==> src/rtl/fetch_controller.sv <==
// fetch_controller: loads instruction memory in IDLE, then streams fetched words with pc out a valid/ready port.
module fetch_controller #(
  parameter logic [31:0] RESET_PC = 32'h00000000,
  parameter int MEM_WORDS = 64
) (
  input  logic clk,
  input  logic reset,
  input  logic start,
  input  logic stop,
  input  logic load_we,
  input  logic [31:0] load_addr,
  input  logic [31:0] load_data,
  output logic [$clog2(MEM_WORDS)-1:0] mem_addr,
  output logic mem_we,
  output logic [31:0] mem_wdata,
  input  logic [31:0] mem_rdata,
  input  logic redirect_valid,
  input  logic [31:0] redirect_target,
  output logic out_valid,
  input  logic out_ready,
  output logic [31:0] out_instr,
  output logic [31:0] out_pc,
  output logic busy,
  output logic fault
);
  localparam int AW = $clog2(MEM_WORDS);
  localparam logic [31:0] LIMIT = 32'(4 * MEM_WORDS);
  typedef enum logic [1:0] {IDLE, RUN, FAULT} state_t;
  state_t state;
  logic [31:0] pc;
  function automatic logic legal(input logic [31:0] a);
    return (a[1:0] == 2'b00) && (a < LIMIT);
  endfunction
  always_comb begin
    mem_addr = (state == IDLE) ? load_addr[AW+1:2] : pc[AW+1:2];
    mem_we = (state == IDLE) && load_we && legal(load_addr);
    mem_wdata = load_data;
  end
  assign busy = (state != IDLE);
  always_ff @(posedge clk) begin
    if (reset) begin
      state <= IDLE;
      pc <= RESET_PC;
      out_valid <= 1'b0;
      out_instr <= 32'h0;
      out_pc <= 32'h0;
      fault <= 1'b0;
    end else begin
      case (state)
        IDLE: begin
          out_valid <= 1'b0;
          if (load_we && !legal(load_addr)) fault <= 1'b1;
          if (start) state <= RUN;
        end
        RUN: begin
          if (stop) begin
            state <= IDLE;
            out_valid <= 1'b0;
          end else if (redirect_valid) begin
            out_valid <= 1'b0;
            if (legal(redirect_target)) pc <= redirect_target;
            else begin
              state <= FAULT;
              fault <= 1'b1;
            end
          end else if (!out_valid || out_ready) begin
            // Range check precedes the fetch so a wrapped or runaway pc never reaches memory.
            if (pc >= LIMIT) begin
              state <= FAULT;
              fault <= 1'b1;
              out_valid <= 1'b0;
            end else begin
              out_instr <= mem_rdata;
              out_pc <= pc;
              out_valid <= 1'b1;
              pc <= pc + 32'd4;
            end
          end
        end
        default: begin
          out_valid <= 1'b0;
          fault <= 1'b1;
        end
      endcase
    end
  end
endmodule

==> config.mk <==
export PLATFORM = ihp-sg13g2
export DESIGN_NAME = fetch_controller
export DESIGN_NICKNAME = d
export VERILOG_FILES = /design/src/rtl/fetch_controller.sv
export SDC_FILE = /design/constraint.sdc
export NUM_CORES = 1
export LEC_CHECK = 0
export BUFFER_PORTS_ARGS = -buffer_cell sg13g2_buf_2
export CORE_UTILIZATION = 47
export DETAILED_ROUTE_END_ITERATION = 12
export MAX_ROUTING_LAYER = Metal4
export PLACE_DENSITY = 0.9
export SLEW_MARGIN = 0
export SYNTH_ARGS = -nofsm -noshare
export SYNTH_HDL_FRONTEND = slang
export SYNTH_SLANG_ARGS = --single-unit
==> constraint.sdc <==
create_clock -name clk -period 1.7 [get_ports clk]
set_clock_uncertainty 0.05 [all_clocks]
set_input_delay 0.255 -clock clk [delete_from_list [all_inputs] [get_ports clk]]
set_output_delay 0.255 -clock clk [all_outputs]
set_load 0.01 [all_outputs]
==> results of run 1 <==
-- worst max path at each step --
stage / from / to / slack [ps]
3_3_place_gp: redirect_target[28] / pc[2] / 210
6_report: state[0] / mem_addr[5] / 140
3_5_place_dp: pc[14] / out_instr[28] / 40
2_1_floorplan: redirect_target[28] / pc[21] / 370
4_1_cts: pc[14] / out_instr[28] / 30
5_1_grt: state[0] / mem_addr[5] / 20
-- synthesized netlist by cell type --
cell type | count | area, um2
buf_1 | 47 | 341
nor3_1 | 7 | 63.5
nor3_2 | 2 | 32.7
or2_1 | 4 | 36.3
inv_1 | 10 | 54.4
nand3b_1 | 1 | 12.7
nor2_1 | 15 | 109
dfrbpq_1 | 100 | 4900
nand3_1 | 6 | 54.4
o21ai_1 | 12 | 109
nor4_1 | 15 | 163
and2_1 | 52 | 472
buf_4 | 5 | 72.6
or3_1 | 1 | 12.7
a22oi_1 | 4 | 43.4
a21oi_1 | 51 | 463
nor4_2 | 5 | 109
nand2_1 | 87 | 631
nand4_1 | 4 | 43.5
buf_8 | 5 | 118
tiehi | 1 | 7.26
nor2b_1 | 2 | 18.1
nor2_2 | 1 | 10.9
nand2b_1 | 2 | 18.1
mux2_1 | 6 | 109
and3_1 | 1 | 12.7
-- per-layer routing --
| metal | wire (um) | GRT usage (%) | vias up |
|---|---|---|---|
| Metal3 | 6910 | 12.0 | 87 |
| Metal2 | 9990 | 23.0 | 1655 |
| Metal5 | 0 | - | - |
| Metal1 | - | - | 1992 |
| Metal4 | 464 | 0 | 0 |
-- cells by family (layout without fill, tap and decap cells) --
| family | Yosys count | after routing |
|---|---|---|
| AO/OA/AOI/OAI | 67 | 67 |
| buffers and inverters | 67 | 256 |
| flip-flops | 100 | 100 |
| multiplexers | 6 | 6 |
| other | 1 | 100 |
| AND/OR/NAND/NOR | 205 | 205 |
-- final cells by class --
type / count / share of cell area (%)
clock inverters: 12 / 0.617
clock buffers: 17 / 3.70
repair buffers: 217 / 18.3
flip-flops and latches: 100 / 46.2
multi-input cells: 278 / 23.8
tie cells: 100 / 6.85
inverters: 10 / 0.514
-- sequential cells by signal, summed over array words and instances, names as in the netlist --
| signal | flops |
|---|---|
| out_instr | 32 |
| out_pc | 32 |
| pc | 32 |
| state | 2 |
| fault | 1 |
| out_valid | 1 |
-- power groups by stage --
stage	sequential [mW]	clock, mW	combinational [mW]
CTS	3.22	1.32	0.260
floorplan	3.26	0	0.149
global placement	3.26	0	0.248
finish	3.22	1.29	0.267
detailed placement	3.26	0	0.259
global route	3.22	1.41	0.295
-- critical path, cell delays in order, from the launching register on --
cell,delay (ps)
dfrbpq_1,210
nor2_1,220
buf_2,210
mux2_1,190
buf_2,90
-- what timing repair did --
| item | in CTS | in global routing |
|---|---|---|
| setup buffers | 0 | 3 |
| hold endpoints to repair | 0 | 0 |
| endpoints found under the setup margin | 0 | 26 |
| gates resized for setup | 0 | 1 |
==> impl_metrics.yaml, run 1 <==
sta:
  fmax_mhz: 641
  drv_slew: 0
  setup_violations: 0
  drv_fanout: 1
  tns_ps: 0
  setup_ws_ps: 140
  worst_pin_slew_ps: 244
  period_share_pct: 91.8
  finalCriticalPeriod_ps: 1560
  final_hold_viol_count: 0
  rsz0062_at_grt: "no"
  whs_ps: 46.4
  slew_headroom_pct: 90.3
power_and_ir_drop:
  power_leakage_nw: 443
  p_sw_share_pct: 15.0
  p_int_mw: 4.06
  p_clk_share_pct: 27.0
  pwr_density_cell_nw_per_um2: 451
  vdd_drop_max_v: 0.0301
  combinationalPowerShare_pct: 5.6
  power_mw: 4.78
  switching_power_uw: 716
  seqPwrFrac_pct: 67.4
cells_and_area:
  finalInstanceArea_um2: 10600
  final_cell_mix: "buf_2 (180), dfrbpq_1 (100), tiehi (100)"
  regArea_um2: 4900
  final_cell_count_no_fill: 734
  antenna_cells: 0
  nets: 859
  area_growth_pct: 32.2
  nFillCells: 853
  drive_gt1_share_pct: 28.3
  layout_commonest_cell: "buf_2"
  final_util_pct: 63.4
  multi_input_area_um2: 2520
floorplan:
  die_x_um: 166
  die_y_um: 166
  tap-cell-count: 0
  io_pins: 241
  fp-row-count: 34
  core_area_um2: 16700
  die-area_um2: 27400
  start_util_pct: 47.9
worst_hold_path:
  holdPathStages: 3
  holdPathEnd: "out_instr[6]"
  holdCritStartpoint: "mem_rdata[6]"
  hp-class: "in -> reg"
cts:
  cts_buffers: 17
  cts_tree: "done"
  clock_path_buffers: 2
  worstSkewPairLatency_ps: 330
  hold_buffers: 0
  path_clk_slew_ps: 40
  htree_levels: 4
  cts_root_buf: "buf_4"
  cts_sinks: 100
route:
  drt_iter0_drc: 136
  viasPerCell: 5.09
  drt.antenna.violating_nets: 0
  num_vias: 3734
  finalWirelength_um: 17400
  dr.pass1.iters: 4
  routedWlPerCell_um: 23.7
  drc: 0
global_routing:
  grt_usage_pct: 11.7
  grt_pass1_wl_um: 25900
  grt_overflow: 0
  grt_pass1_vias: 3808
  grt_max_degree: 17
  antenna_found_initial: 0
logic_synthesis:
  postSynthCellCount: 446
  seq_area_frac_synth_pct: 61.1
  yosys-mux-area-fraction_pct: 1.36
  synth_comb_area_leader: "simple AND/OR/NAND/NOR gates"
  ys_types: 26
  yosys_warnings: 1
  synth_area_per_cell_um2: 18.0
  synth_compound_area_share_pct: 7.67
  synthXorXnorAreaFrac_pct: 0
  yosys.area_share.simple_pct: 22.5
  ys_seq_elements: 100
  synth_area_um2: 8020
place:
  gp_congestion: 0.792
  dpl.cell_count: 702
  dp_slack_ps: 41.7
  placed_area_um2: 10100
  hpwl_um: 14800
  portBuffers: 176
outcome:
  violations: "max-fanout violations"
  status: "complete, but fails checks"
worst_setup_path:
  end_kind: "output port"
  reg2reg_depth: 8
  cp_max_fo: 8
  timing.rr.start: "pc[17]"
  worstPathRequired_ps: 1390
  worstSetupPathType: "reg -> out"
  startpoint_type: "flip-flop"
  reg2reg_to: "out_instr[28]"
  rrSetupSlack_ps: 150
  cp.arrival_ps: 1260
run:
  drv_cap: 0
(Power assumes the default switching activity.)
==> inputs of run 2 (changes only) <==
--- a/config.mk
+++ b/config.mk
@@ -5,11 +5,12 @@
 export SDC_FILE = /design/constraint.sdc
 export NUM_CORES = 1
 export LEC_CHECK = 0
+export ABC_AREA = 1
 export BUFFER_PORTS_ARGS = -buffer_cell sg13g2_buf_2
-export CORE_UTILIZATION = 47
+export CORE_UTILIZATION = 44
 export DETAILED_ROUTE_END_ITERATION = 12
 export MAX_ROUTING_LAYER = Metal4
-export PLACE_DENSITY = 0.9
+export PLACE_DENSITY = 0.87
 export SLEW_MARGIN = 0
 export SYNTH_ARGS = -nofsm -noshare
 export SYNTH_HDL_FRONTEND = slang
==> constraint.sdc (replaced) <==
create_clock -name clk -period 1.4 [get_ports clk]
set_clock_uncertainty 0.05 [all_clocks]
set_input_delay 0.21 -clock clk [delete_from_list [all_inputs] [get_ports clk]]
set_output_delay 0.21 -clock clk [all_outputs]
set_load 0.01 [all_outputs]
==> impl_metrics.yaml, run 2 <==
floorplan:
  core_area_um2: 18900
  die-area_um2: 30500
  fp-row-count: 36
  io_pins: 241
  die_x_um: 175
  tap-cell-count: 0
  start_util_pct: 45.3
  die_y_um: 175
sta:
  drv_slew: 0
  period_share_pct: 94.8
  slew_headroom_pct: 91.7
  drv_fanout: 1
  whs_ps: 33.4
  tns_ps: 0
  final_hold_viol_count: 0
  setup_violations: 0
  fmax_mhz: 754
  worst_pin_slew_ps: 209
  finalCriticalPeriod_ps: 1330
cts:
  cts_tree: "done"
  cts_root_buf: "buf_8"
  clock_path_buffers: 2
  path_clk_slew_ps: 30
  htree_levels: 4
  worstSkewPairLatency_ps: 290
  cts_sinks: 100
  cts_buffers: 17
route:
  viasPerCell: 4.92
  dr.pass1.iters: 4
  num_vias: 4058
  routedWlPerCell_um: 22.0
  drt.antenna.violating_nets: 0
  drc: 0
  metal2_length_um: 10400
  route.metal3.wl_um: 7520
  finalWirelength_um: 18200
  drt_iter0_drc: 181
  route.metal4.wl_um: 276
worst_setup_path:
  worstPathRequired_ps: 1510
  worstSetupPathType: "reg -> reg"
  end_kind: "flip-flop"
  startpoint_type: "flip-flop"
  cp_max_fo: 8
  cp.arrival_ps: 1440
logic_synthesis:
  ys_types: 27
  yosys-mux-area-fraction_pct: 0
  seq_area_frac_synth_pct: 57.1
  synth_common_cells: "dfrbpq_1 (100), inv_1 (82), a21oi_1 (55), o21ai_1 (54), buf_1 (44)"
  synth_top_cells_by_area: "dfrbpq_1 (57%), a21oi_1 (5.8%), o21ai_1 (5.7%)"
  synthFlopType: "dfrbpq_1"
  postSynthCellCount: 527
  netlist.area_leader.share_pct: 57.1
  synthXorXnorAreaFrac_pct: 0.339
  yosysMostFrequentCell: "dfrbpq_1"
  yosys_warnings: 1
  synth_area_per_cell_um2: 16.3
  synth_area_um2: 8570
  ys_seq_elements: 100
  yosys.area_share.simple_pct: 17.8
  yosysTopAreaCell: "dfrbpq_1"
  synth_compound_area_share_pct: 11.5
  synth_comb_area_leader: "simple AND/OR/NAND/NOR gates"
place:
  hpwl_um: 14800
  gp_congestion: 0.719
  portBuffers: 176
power_and_ir_drop:
  power_leakage_nw: 530
  vdd_drop_max_v: 0.00376
  pwr_density_cell_nw_per_um2: 602
cells_and_area:
  largest_registers: "out_instr: 32 flops, out_pc: 32 flops, pc: 32 flops"
  nets: 950
  final_cell_mix: "buf_2 (188), tiehi (100), dfrbpq_1 (97)"
  layout_commonest_cell: "buf_2"
  drive_gt1_share_pct: 28.0
  antenna_cells: 0
  final_util_pct: 61.1
  area_growth_pct: 35.0
global_routing:
  grt_max_degree: 17
  grt_overflow: 0
  grt_usage_pct: 11.1
  grt_pass1_wl_um: 27900
  antenna_found_initial: 0
  grt_pass1_vias: 4254
outcome:
  violations: "max-fanout violations"
  status: "complete, but fails checks"
run:
  drv_cap: 0
worst_hold_path:
  hp-class: "in -> reg"
==> run 2: cell types whose count changed after synthesis, moves of 5 or more <==
cell / change
mux2_1: -6
inv_1: +72
and3_1: +22
nand2_1: -52
nor3_1: +22
nor4_1: -9
o21ai_1: +42
nor2_1: +28
nor4_2: -5
and2_1: -49
buf_8: +8
==> run 2: area by class of cell <==
| cell class | instances | area, um2 |
|---|---|---|
| flip-flops and latches | 100 | 4900 |
| multi-input cells | 281 | 2550 |
| tie cells | 100 | 726 |
| repair buffers | 231 | 2120 |
| clock buffers | 17 | 749 |
| fillers | 1003 | 7360 |
| clock inverters | 12 | 65.3 |
| inverters | 84 | 461 |
==> run 2: worst max-delay path, stage by stage (launching register included) <==
cell and delay (ps):
dfrbpq_2 200, nor2_1 70, nand2_1 90, nor2_2 90, nor2b_2 140, and2_2 160
buf_8 90, buf_1 150, o21ai_1 80, a21oi_1 70
==> run 2: kinds of logic after synthesis <==
kind of cell,Yosys count
AND/OR/NAND/NOR,170
buffers and inverters,145
AO/OA/AOI/OAI,109
flip-flops,100
XOR/XNOR,2
other,1
==> run 2: worst paths after layout <==
check / start / endpoint / slack (ps) / cells past startpoint
worst min-delay path: mem_rdata[17] / out_instr[17] / 30 / 3
worst max register to register: pc[8] / out_instr[25] / 70 / 9
worst min register to register: out_pc[30] / out_pc[30] / 220 / 2
worst max-delay path: pc[8] / out_instr[25] / 70 / 9
==> run 2: power by group <==
part           total, mW  internal, mW  switching (mW)
Combinational      0.420         0.190           0.230
Clock               2.58          1.73           0.842
Sequential          3.97          3.95          0.0239
==> run 2: repair_timing <==
item                       4_1_cts  5_1_grt
pin swaps                        0        4
setup endpoints to repair       10       57
hold buffers                     0        0
resized for setup                3       14
setup buffers                    0        5
hold endpoints to repair         0        0
==> run 2: routing by layer <==
| metal | vias to the layer above | GRT usage, % | share of wire (%) |
|---|---|---|---|
| Metal1 | 2220 | - | - |
| Metal5 | - | - | 0 |
| Metal2 | 1769 | 20.8 | 57 |
| Metal3 | 69 | 12.1 | 41 |
| Metal4 | 0 | 0.0445 | 1.5 |
==> run 2: stage by stage <==
stage               power (mW)  area, um2  cells  setup slack, ps
floorplan                 4.24       9290    626              318
global placement          4.40      10700    790             64.9
detailed placement        4.41      10700    791            -55.3
CTS                       7.00      11500    820             7.46
global route              7.16      11600    825            -44.6
finish                    6.97      11600    825             73.4
